[src/rtl/booth_pkg.sv]
// Shared definitions for the Booth dot-product accumulator: FSM state
// type, default datapath sizes and the counter-width helper.
package booth_pkg;

    // Accumulator FSM: collecting products, or holding a finished result
    typedef enum logic {
        ACCUM = 1'b0,
        DONE  = 1'b1
    } state_t;

    localparam int DEF_PROD_W = 8;
    localparam int DEF_ACC_W  = 12;
    localparam int DEF_LEN    = 4;

    // Bits needed to count 0..len-1; a single-product dot product still
    // gets a one-bit counter so the vector is never zero-width.
    function automatic int cnt_width(input int len);
        if (len > 1) begin
            return $clog2(len);
        end
        return 1;
    endfunction

endpackage

[src/rtl/booth_sat_add.sv]
// Combinational W-bit signed adder with a signed-overflow flag.
// Macro BOOTH_ACC_SATURATE_EN: when defined, an overflowing sum is clamped
// to the signed extreme in the direction of the overflow; otherwise the
// sum wraps modulo 2^W. The overflow flag is reported in both builds.
module booth_sat_add #(
    parameter int W = 12
) (
    input  logic [W-1:0] a,
    input  logic [W-1:0] b,
    output logic [W-1:0] sum,
    output logic         ovf
);

    logic [W-1:0] raw_sum;

    assign raw_sum = a + b;

    // Overflow only when both operands share a sign that the result lost
    assign ovf = (a[W-1] == b[W-1]) && (raw_sum[W-1] != a[W-1]);

`ifdef BOOTH_ACC_SATURATE_EN
    localparam logic [W-1:0] SAT_MAX = {1'b0, {(W-1){1'b1}}};
    localparam logic [W-1:0] SAT_MIN = {1'b1, {(W-1){1'b0}}};

    // Clamp toward the operands' common sign when the addition overflows
    always_comb begin
        sum = raw_sum;
        if (ovf) begin
            sum = a[W-1] ? SAT_MIN : SAT_MAX;
        end
    end
`else
    assign sum = raw_sum;
`endif

endmodule

[src/rtl/booth_dot_accumulator.sv]
// Dot-product accumulation stage behind the Booth multiplier: sums LEN
// signed products arriving on a valid/ready stream and presents the sum
// plus a sticky overflow flag on a second valid/ready interface.
// Macro BOOTH_ACC_SATURATE_EN selects saturating accumulation (see
// booth_sat_add); the default build wraps.
module booth_dot_accumulator
    import booth_pkg::*;
#(
    parameter int PROD_W = DEF_PROD_W,
    parameter int ACC_W  = DEF_ACC_W,
    parameter int LEN    = DEF_LEN
) (
    input  logic              clk,
    input  logic              rst_n,
    input  logic              clr,
    input  logic              in_valid,
    output logic              in_ready,
    input  logic [PROD_W-1:0] in_prod,
    output logic              out_valid,
    input  logic              out_ready,
    output logic [ACC_W-1:0]  out_sum,
    output logic              out_ovf
);

    localparam int CNT_W = cnt_width(LEN);
    localparam logic [CNT_W-1:0] CNT_LAST = CNT_W'(LEN - 1);

    state_t             state_reg,   state_next;
    logic [ACC_W-1:0]   acc_reg,     acc_next;
    logic [CNT_W-1:0]   cnt_reg,     cnt_next;
    logic               sticky_reg,  sticky_next;
    logic [ACC_W-1:0]   out_sum_reg, out_sum_next;
    logic               out_ovf_reg, out_ovf_next;

    logic [ACC_W-1:0]   prod_ext;
    logic [ACC_W-1:0]   add_sum;
    logic               add_ovf;
    logic               accept;
    logic               last_accept;

    // Sign-extend the product into the accumulator width; the upper bits
    // are all copies of the product's sign bit.
    assign prod_ext[PROD_W-1:0] = in_prod;
    generate
        for (genvar gi = PROD_W; gi < ACC_W; gi++) begin : g_sext
            assign prod_ext[gi] = in_prod[PROD_W-1];
        end
    endgenerate

    booth_sat_add #(
        .W (ACC_W)
    ) u_add (
        .a   (acc_reg),
        .b   (prod_ext),
        .sum (add_sum),
        .ovf (add_ovf)
    );

    // Handshake flags come straight from the registered state so neither
    // depends combinationally on in_valid or out_ready.
    assign in_ready    = (state_reg == ACCUM);
    assign out_valid   = (state_reg == DONE);
    assign out_sum     = out_sum_reg;
    assign out_ovf     = out_ovf_reg;

    assign accept      = in_valid && in_ready;
    assign last_accept = accept && (cnt_reg == CNT_LAST);

    // Next-state decode: clear wins, then accumulate or release the result
    always_comb begin
        state_next   = state_reg;
        acc_next     = acc_reg;
        cnt_next     = cnt_reg;
        sticky_next  = sticky_reg;
        out_sum_next = out_sum_reg;
        out_ovf_next = out_ovf_reg;

        if (clr) begin
            state_next  = ACCUM;
            acc_next    = '0;
            cnt_next    = '0;
            sticky_next = 1'b0;
        end else begin
            case (state_reg)
                ACCUM: begin
                    if (last_accept) begin
                        // Final product: publish the sum and start afresh
                        out_sum_next = add_sum;
                        out_ovf_next = sticky_reg | add_ovf;
                        state_next   = DONE;
                        acc_next     = '0;
                        cnt_next     = '0;
                        sticky_next  = 1'b0;
                    end else if (accept) begin
                        acc_next    = add_sum;
                        cnt_next    = cnt_reg + 1'b1;
                        sticky_next = sticky_reg | add_ovf;
                    end
                end
                DONE: begin
                    // Result stays put until the consumer takes it
                    if (out_ready) begin
                        state_next = ACCUM;
                    end
                end
                default: begin
                    state_next = ACCUM;
                end
            endcase
        end
    end

    // State and datapath registers; reset drops everything immediately
    always_ff @(posedge clk or negedge rst_n) begin
        if (!rst_n) begin
            state_reg   <= ACCUM;
            acc_reg     <= '0;
            cnt_reg     <= '0;
            sticky_reg  <= 1'b0;
            out_sum_reg <= '0;
            out_ovf_reg <= 1'b0;
        end else begin
            state_reg   <= state_next;
            acc_reg     <= acc_next;
            cnt_reg     <= cnt_next;
            sticky_reg  <= sticky_next;
            out_sum_reg <= out_sum_next;
            out_ovf_reg <= out_ovf_next;
        end
    end

endmodule

[config.mk]
export PLATFORM = ihp-sg13g2
export DESIGN_NAME = booth_dot_accumulator
export DESIGN_NICKNAME = d
export VERILOG_FILES = /design/src/rtl/booth_pkg.sv /design/src/rtl/booth_sat_add.sv /design/src/rtl/booth_dot_accumulator.sv
export SDC_FILE = /design/constraint.sdc
export NUM_CORES = 1
export LEC_CHECK = 0
export BUFFER_PORTS_ARGS = -buffer_cell sg13g2_buf_2
export CORE_ASPECT_RATIO = 0.8
export CORE_UTILIZATION = 52
export DETAILED_ROUTE_END_ITERATION = 16
export PLACE_DENSITY = 0.83
export SYNTH_ARGS = -nofsm -noshare
export SYNTH_HDL_FRONTEND = slang
export SYNTH_SLANG_ARGS = --single-unit
[constraint.sdc]
create_clock -name clk -period 1.5 [get_ports clk]
set_clock_uncertainty 0.1 [all_clocks]
set_input_delay 0.225 -clock clk [delete_from_list [all_inputs] [get_ports clk]]
set_output_delay 0.225 -clock clk [all_outputs]
set_load 0.1 [all_outputs]
==> results by group, run 1 <==
Layout
  • Share of layout cells above drive strength 1: 0.176
  • Seq. cell area: 1430 µm²
  • Post-route cell area: 4130 µm²
  • Final Util: 0.683
  • Most frequent cells in the layout: buf_1, buf_2, nand2_1, dfrbpq_1
  • # fillers: 313
  • Fin nets: 325
  • Layout Area Growth over Synthesis: 23.9%
  • Most common cell after layout, fill and taps aside: buf_1
  • Antenna Cells: 0
  • Area of the multi-input gates: 1820 µm²

STA
  • Final Setup Violations: 13
  • Post-route clock period utilization: 1.05
  • Fmax: 0.636 GHz
  • Max Slew Vio Count: 0
  • Post-route setup TNS: -0.471 ns
  • RSZ-0062 raised after global routing: yes
  • Setup ws final: -0.0713 ns
  • Hold_ws: 0.0947 ns
  • Headroom to the max-slew limit: 0.901
  • Fin crit period: 1.57 ns
  • Final Hold Viols: 0
  • Tightest Pin Transition: 0.248 ns
  • Pins over their fanout limit: 0

Power and ir drop
  • Leak: 0.140 µW
  • Peak supply drop: 8100 µV
  • Power per cell area: 591 nW/µm²
  • Final total power: 2440 µW

Setup path
  • WP buf/inv: 3
  • WS Path Type: reg -> reg
  • CP Launch Point: acc_reg[1]
  • Req. time, crit path: 1.50 ns
  • Largest fanout on the critical path: 7
  • CP max stage delay: 0.20 ns
  • Worst reg2reg path depth: 10
  • Worst setup EP type: flip-flop
  • CP Launch Type: flip-flop
  • Slowest cell on the critical path: dfrbpq_2
  • CP Depth: 10
  • Family with the most delay on the worst path: compound AO/OA/AOI/OAI gates
  • RR Startpoint: acc_reg[1]
  • Crit path to: out_sum[11]
  • R2R Setup Slk: -0.07 ns
  • Reg2reg end: out_sum[11]
  • Critical Path, Cell by Cell: a22oi_1, o21ai_1, a21oi_2, a221oi_1, buf_2, buf_1, o21ai_1, buf_1, nand4_1, nand3_1
  • Worst path arrival time: 1.57 ns

Floorplanning
  • Die Y: 107 µm
  • Die area: 13300 µm²
  • I/O pin cnt: 28
  • Core area: 6040 µm²
  • Die Wd: 124 µm
  • Tap cells: 0
  • Initial Utilization: 0.551
  • Row count: 18

Global routing
  • Vias in the first global route: 1824
  • Largest net degree at the start of global routing: 9
  • Initial antenna violation count: 0
  • Grt total ovfl: 0
  • Global-route usage over all layers: 0.0739
  • First-pass GRT wire length: 10.7 mm

Yosys
  • Yosys warns: 1
  • Netlist Area Pre-Place: 3330 µm²
  • Average cell area after synthesis: 14.8 µm²
  • Sequential area share after synthesis: 0.426
  • Synth area leaders: dfrbpq_1, a21o_1, nand2_1, o21ai_1, nand3_1
  • Syn nets: 238
  • Seq cells post-synth: 29
  • Synth top area share: 0.426
  • Synth Instances: 225
  • Post-synth top area cell: dfrbpq_1
  • Synth unique cells: 28

Clock network
  • Worst skew pair latency: 0.22 ns
  • CTS Buffer Depth: 2
  • CTS sink count: 29
  • TritonCTS clock tree: built
  • Clock-pin slew on the worst setup and hold paths: 0.04 ns
  • Hold buffer count at CTS: 0
  • H-tree Lvls: 3
  • Root Buffer: buf_4
  • Total CTS buffers: 9

Routing
  • DR pass1 iterations: 6
  • Vias: 1871
  • Wire length per cell: 21.3 µm
  • DRC: 0
  • Starting DRT DRC Count: 150
  • Routed vias/inst: 5.98
  • Drt total wl: 6.66 mm
  • Antenna-violating nets left: 0

Placed design
  • Placed Area: 3830 µm²
  • Port bufs: 27
  • DP HPWL: 4.84 mm
  • Routability cong.: 0.463

Hold path
  • Worst min-delay path class: in -> reg

Status
  • Status: finished with violations
  • Failing checks: negative setup slack

Job
  • Max Cap Viol: 0
-- layout make-up --
class,count,area share
inverters,6,0.00792
clock inverters,3,0.00396
multi-input cells,181,0.441
repair buffers,85,0.170
clock buffers,9,0.0317
flip-flops and latches,29,0.346
-- synth_stat cells, drive strengths merged --
master	number
nand4	7
nand2b	4
nand3	15
nor2b	2
or3	2
dfrbpq	29
nor4	1
inv	6
a22oi	4
nand2	29
buf	9
xnor2	6
xor2	8
a21o	21
a221oi	3
nor3	7
nand3b	3
and2	10
mux2	2
nor2	18
a21oi	10
or2	6
or4	1
and4	1
o21ai	21
-- power by group --
group | switching (µW) | total (µW) | internal (µW)
clock network | 186 | 411 | 225
registers | 63.5 | 1320 | 1250
logic | 503 | 712 | 209
total | 753 | 2440 | 1690
-- cell families after synthesis --
group / Yosys count / synth area share
and+or+nand+nor: 106 / 0.278
AOI/OAI and AO/OA: 59 / 0.192
DFF: 29 / 0.426
buffers and inverters: 15 / 0.0310
xor gates and xnor gates: 14 / 0.0610
muxes: 2 / 0.0109
-- how the worst min path moves through the flow --
stage          cells past startpoint  slack, ns       start    endpoint
6_report                           2       0.09         clr   out_valid
5_1_grt                            2       0.07         clr   out_valid
4_1_cts                            2       0.08         clr   out_valid
3_5_place_dp                       2       0.18  out_sum[6]  out_sum[6]
3_3_place_gp                       2       0.17  out_sum[0]  out_sum[0]
2_1_floorplan                      2       0.17  sticky_reg  sticky_reg
-- worst register-to-register path: stages, from the launching register on --
cell      delay (ns)
dfrbpq_2        0.20
a22oi_1         0.11
o21ai_1         0.13
a21oi_2         0.09
a221oi_1        0.10
buf_2           0.14
buf_1           0.08
o21ai_1         0.17
buf_1           0.13
nand4_1         0.15
nand3_1         0.06
-- metal layers --
layer / vias up / global-route usage / share of wire / routed length [µm]
Metal1: 988 / - / - / -
Metal2: 838 / 0.196 / 0.54 / 3590
Metal3: 45 / 0.109 / 0.41 / 2760
Metal4: 0 / 0.00372 / 0.047 / 313
Metal5: - / 0 / 0 / 0
-- through the flow --
step                setup WS (ns)  std cells
global placement           -0.131        284
CTS                       -0.0523        311
floorplan                  0.0425        225
finish                    -0.0713        313
detailed placement         -0.183        284
global route               -0.180        313
-- what timing repair did --
| item | 4_1_cts | 5_1_grt |
|---|---|---|
| endpoints found under the setup margin | 14 | 18 |
| setup buffers | 15 | 8 |
| pin swaps | 27 | 23 |
| gates resized for setup | 3 | 4 |
No activity file was read; power rests on OpenSTA's default activity.
==> run 2: changes to the inputs <==
Settings changed: PLACE_DENSITY 0.83 to 0.79.
==> run 2 against run 1 <==
Net effect:
- the run still ends with negative setup slack unresolved
- sequential power about the same
- combinational power increased by 2%
- largest power group unchanged
- via count fell by 0.80%
- hold slack got worse by 0.016 ns
- wire length down 0.59%
- critical endpoint is now acc_reg[9]
- non-clock buffer count is 3 higher
- fmax rose by 0.40%
- register-to-register slack hardly changed
- sequential share of layout area fell by 0.64 points
- critical path depth is 1 higher
- critical path type unchanged
- sequential cell count did not move
- count of clock-buffer cells in the layout up 4
==> results by group, run 2 (same netlist as run 1, synthesis figures left out) <==
Status
  • Status: finished with violations
  • Failing checks: negative setup slack

Hold path
  • Min-Delay Path Depth: 2
  • Worst min-delay path class: in -> reg
  • Hold EP: out_valid
  • Hold Startpoint: clr

Floorplanning
  • I/O pin cnt: 28
  • Core area: 6040 µm²
  • Tap cells: 0
  • Initial Utilization: 0.551
  • Row count: 18
  • Die area: 13300 µm²
  • Die Wd: 124 µm
  • Die Y: 107 µm

Layout
  • Most frequent cells in the layout: buf_1, buf_2, nand2_1, dfrbpq_1
  • Share of layout cells above drive strength 1: 0.178
  • Final Util: 0.697
  • # fillers: 325
  • Fin nets: 328
  • Post-route cell area: 4210 µm²
  • Layout Area Growth over Synthesis: 26.4%
  • Most common cell after layout, fill and taps aside: buf_1
  • Antenna Cells: 0

Placed design
  • Port bufs: 27
  • Placed Area: 3840 µm²
  • DP Worst Slack: -0.160 ns
  • DP HPWL: 4.86 mm
  • Routability cong.: 0.467

Routing
  • Antenna-violating nets left: 0
  • Routed vias/inst: 5.80
  • Drt total wl: 6.62 mm
  • WL Metal2: 3.61 mm
  • Vias: 1856
  • Metal3 WL: 2.85 mm
  • Starting DRT DRC Count: 117
  • DRC: 0
  • DR pass1 iterations: 4
  • Wire length per cell: 20.7 µm
  • WL Metal4: 162 µm

Setup path
  • WP buf/inv: 4
  • Slowest cell on the critical path: dfrbpq_2
  • Worst setup EP type: flip-flop
  • Worst path arrival time: 1.56 ns
  • Largest fanout on the critical path: 5
  • Critical Path, Cell by Cell: buf_2, and2_1, a221oi_1, buf_1, o21ai_1, buf_1, nand4_1, buf_4, nand3b_1, a21o_1, a22oi_1
  • Req. time, crit path: 1.49 ns
  • CP Launch Type: flip-flop
  • Family with the most delay on the worst path: compound AO/OA/AOI/OAI gates
  • WS Path Type: reg -> reg
  • RR Startpoint: acc_reg[1]
  • Worst reg2reg path depth: 11
  • CP max stage delay: 0.20 ns
  • CP dominant cell by count: buf_1
  • Reg2reg end: acc_reg[9]
  • R2R Setup Slk: -0.07 ns

Clock network
  • TritonCTS clock tree: built
  • Total CTS buffers: 9
  • CTS sink count: 29
  • Root Buffer: buf_4
  • Worst skew pair latency: 0.22 ns
  • Clock-pin slew on the worst setup and hold paths: 0.04 ns
  • CTS Buffer Depth: 2
  • Hold buffer count at CTS: 0
  • H-tree Lvls: 3

STA
  • Post-route setup TNS: -0.322 ns
  • Final Setup Violations: 12
  • Final Hold Viols: 0
  • Hold_ws: 0.0787 ns
  • Post-route clock period utilization: 1.04
  • Headroom to the max-slew limit: 0.868
  • Max Slew Vio Count: 0
  • Tightest Pin Transition: 0.332 ns
  • Fin crit period: 1.57 ns
  • Setup ws final: -0.0651 ns
  • Fmax: 0.639 GHz
  • Pins over their fanout limit: 0
  • RSZ-0062 raised after global routing: yes

Global routing
  • Global-route usage over all layers: 0.0739
  • Largest net degree at the start of global routing: 9
  • Initial antenna violation count: 0
  • Vias in the first global route: 1898
  • First-pass GRT wire length: 10.8 mm
  • Grt total ovfl: 0

Power and ir drop
  • Leak: 0.133 µW
  • Power per cell area: 594 nW/µm²
  • Peak supply drop: 6570 µV

Job
  • Max Cap Viol: 0
run 2: cell count changes in the layout (fill, tap and decap cells not counted), sizes merged:
cell,previous run,this run
buf,94,101
run 2: final cells by class:
| cell class | instances | area, µm² | share of cell area |
|---|---|---|---|
| flip-flops and latches | 29 | 1430 | 0.339 |
| clock buffers | 13 | 160 | 0.0379 |
| inverters | 6 | 32.7 | 0.00776 |
| repair buffers | 88 | 755 | 0.179 |
| multi-input cells | 181 | 1820 | 0.432 |
| clock inverters | 3 | 16.3 | 0.00388 |
run 2: worst max-delay path by stage:
stage	from	endpoint	depth (start not counted)
6_report	acc_reg[1]	acc_reg[9]	11
5_1_grt	acc_reg[1]	acc_reg[9]	11
4_1_cts	acc_reg[1]	acc_reg[11]	10
3_5_place_dp	in_prod[1]	acc_reg[7]	9
3_3_place_gp	in_prod[1]	out_sum[7]	9
2_1_floorplan	acc_reg[0]	acc_reg[9]	8
run 2: per-layer routing:
layer	vias up	share of wire	track usage
Metal5	-	0	0
Metal4	0	0.024	0.00112
Metal1	997	-	-
Metal2	816	0.54	0.191
Metal3	43	0.43	0.115
run 2: power by group:
group | switching, µW | internal, µW
combinational | 506 | 220
sequential | 61.5 | 1250
clock | 204 | 255
run 2: what timing repair did:
item                                    CTS  global route
resized for setup                         5             3
gates cloned                              0             0
pin swaps                                24            23
hold endpoints to repair                  0             0
endpoints found under the setup margin   14            19
setup buffers                            16             5
run 2: worst register-to-register path: stages (launching register included):
cell and delay, ns:
dfrbpq_2 0.20, buf_2 0.08, and2_1 0.07, a221oi_1 0.12, buf_1 0.12, o21ai_1 0.08, buf_1 0.09, nand4_1 0.06
buf_4 0.10, nand3b_1 0.16, a21o_1 0.15, a22oi_1 0.09
run 2: through the flow:
step / std cells / power [µW]
floorplan: 225 / 1830
global placement: 283 / 2000
detailed placement: 283 / 2020
CTS: 315 / 2500
global route: 320 / 2620
finish: 320 / 2500
==> run 3: changes to the inputs <==
Clock period 1.5 ns to 1.4 ns, I/O delays scaled along.
==> run 3 against run 2 <==
Net effect:
- highest routed layer unchanged
- critical path depth decreased by 2
- critical endpoint is now acc_reg[10]
- core utilization decreased by 0.42 points
- combinational power increased by 7.3%
- cell area fell by 0.60%
- critical path type unchanged
- wire length up 0.95%
- the flow still finishes with violations (negative setup slack)
==> results by group, run 3 (same netlist as run 1, synthesis figures left out) <==
Hold path
  • Min-Delay Path Depth: 2
  • Hold EP: out_valid
  • Hold Startpoint: clr
  • Worst min-delay path class: in -> reg

Floorplanning
  • Row count: 18
  • Die Wd: 124 µm
  • Die area: 13300 µm²
  • I/O pin cnt: 28
  • Core area: 6040 µm²
  • Initial Utilization: 0.551
  • Tap cells: 0
  • Die Y: 107 µm

Placed design
  • Placed Area: 3900 µm²
  • DP HPWL: 4.98 mm
  • Port bufs: 27
  • Routability cong.: 0.459

Power and ir drop
  • Peak supply drop: 7090 µV
  • Leak: 0.134 µW
  • Power per cell area: 635 nW/µm²
  • Final total power: 2660 µW

STA
  • Hold_ws: 0.0618 ns
  • Tightest Pin Transition: 0.270 ns
  • Max Slew Vio Count: 0
  • Setup ws final: -0.148 ns
  • Pins over their fanout limit: 0
  • Post-route clock period utilization: 1.11
  • Final Hold Viols: 0
  • Final Setup Violations: 17
  • Fin crit period: 1.55 ns
  • RSZ-0062 raised after global routing: yes
  • Fmax: 0.646 GHz
  • Headroom to the max-slew limit: 0.892

Setup path
  • CP Launch Point: acc_reg[1]
  • Largest fanout on the critical path: 7
  • R2R Setup Slk: -0.15 ns
  • Worst setup EP type: flip-flop
  • Reg2reg end: acc_reg[10]
  • Slowest cell on the critical path: dfrbpq_2
  • RR Startpoint: acc_reg[1]
  • Worst path arrival time: 1.54 ns
  • Worst reg2reg path depth: 9
  • Req. time, crit path: 1.39 ns
  • WS Path Type: reg -> reg
  • CP max stage delay: 0.21 ns
  • CP Launch Type: flip-flop
  • Critical Path, Cell by Cell: a22oi_1, o21ai_1, buf_2, a21oi_2, a221oi_1, buf_2, o21ai_1, a21o_1, a22oi_1

Layout
  • Antenna Cells: 0
  • Share of layout cells above drive strength 1: 0.191
  • Most common cell after layout, fill and taps aside: buf_1
  • Most frequent cells in the layout: buf_1, buf_2, nand2_1, dfrbpq_1
  • Fin nets: 329
  • Layout Area Growth over Synthesis: 25.6%
  • Post-route cell area: 4180 µm²
  • Final Util: 0.692

Status
  • Status: finished with violations
  • Failing checks: negative setup slack

Global routing
  • Initial antenna violation count: 0
  • Global-route usage over all layers: 0.0736
  • First-pass GRT wire length: 10.6 mm
  • Largest net degree at the start of global routing: 9
  • Grt total ovfl: 0
  • Vias in the first global route: 1843

Clock network
  • Clock-pin slew on the worst setup and hold paths: 0.04 ns
  • Total CTS buffers: 9
  • H-tree Lvls: 3
  • TritonCTS clock tree: built
  • Root Buffer: buf_4
  • CTS sink count: 29
  • Worst skew pair latency: 0.23 ns
  • CTS Buffer Depth: 2

Routing
  • Drt total wl: 6.69 mm
  • Starting DRT DRC Count: 121
  • Vias: 1853
  • DR pass1 iterations: 4
  • Wire length per cell: 21.0 µm
  • Routed vias/inst: 5.81
  • DRC: 0
  • Antenna-violating nets left: 0

Job
  • Max Cap Viol: 0
==> run 3: final cells by class <==
type | instances | area, µm²
flip-flops and latches | 29 | 1430
repair buffers | 89 | 737
clock buffers | 11 | 145
fillers | 318 | 1860
inverters | 6 | 32.7
clock inverters | 3 | 16.3
multi-input cells | 181 | 1830
==> run 3: layer usage <==
layer | GRT usage | vias up | wire (µm) | part of all wire
Metal4 | 0 | 0 | 281 | 0.042
Metal2 | 0.200 | 805 | 3630 | 0.54
Metal3 | 0.108 | 48 | 2780 | 0.42
Metal5 | 0 | - | 0 | 0
Metal1 | - | 1000 | - | -
==> run 3: where the power goes <==
part / internal (µW) / switching (µW)
Combinational: 236 / 543
Clock: 257 / 213
Sequential: 1340 / 66.7
Total: 1830 / 823
==> run 3: timing repair <==
| item | CTS | global route |
|---|---|---|
| setup buffers | 5 | 8 |
| hold buffers | 0 | 0 |
| pin swaps | 18 | 18 |
| resized for setup | 1 | 7 |
| setup endpoints to repair | 18 | 18 |
==> run 3: worst max-delay path, delay by kind of cell (launching register included) <==
kind	cells	cell delay [ns]
flip-flops	1	0.21
AO/OA/AOI/OAI	7	0.83
buffers and inverters	2	0.29
==> run 3: how the worst max path moves through the flow <==
stage | to | slack, ns | cells past startpoint
after floorplan | out_sum[10] | -0.01 | 8
after global placement | out_sum[9] | -0.17 | 9
after detailed placement | acc_reg[9] | -0.26 | 9
after CTS | acc_reg[10] | -0.10 | 9
after global routing | acc_reg[9] | -0.27 | 9
final | acc_reg[10] | -0.15 | 9
==> run 3: metrics by stage <==
step	instances	setup TNS, ns	worst slack (ns)
after floorplan	225	-0.0695	-0.0128
after global placement	292	-2.39	-0.174
after detailed placement	292	-3.64	-0.256
after CTS	311	-1.17	-0.102
after global routing	319	-3.63	-0.274
final	319	-1.72	-0.148
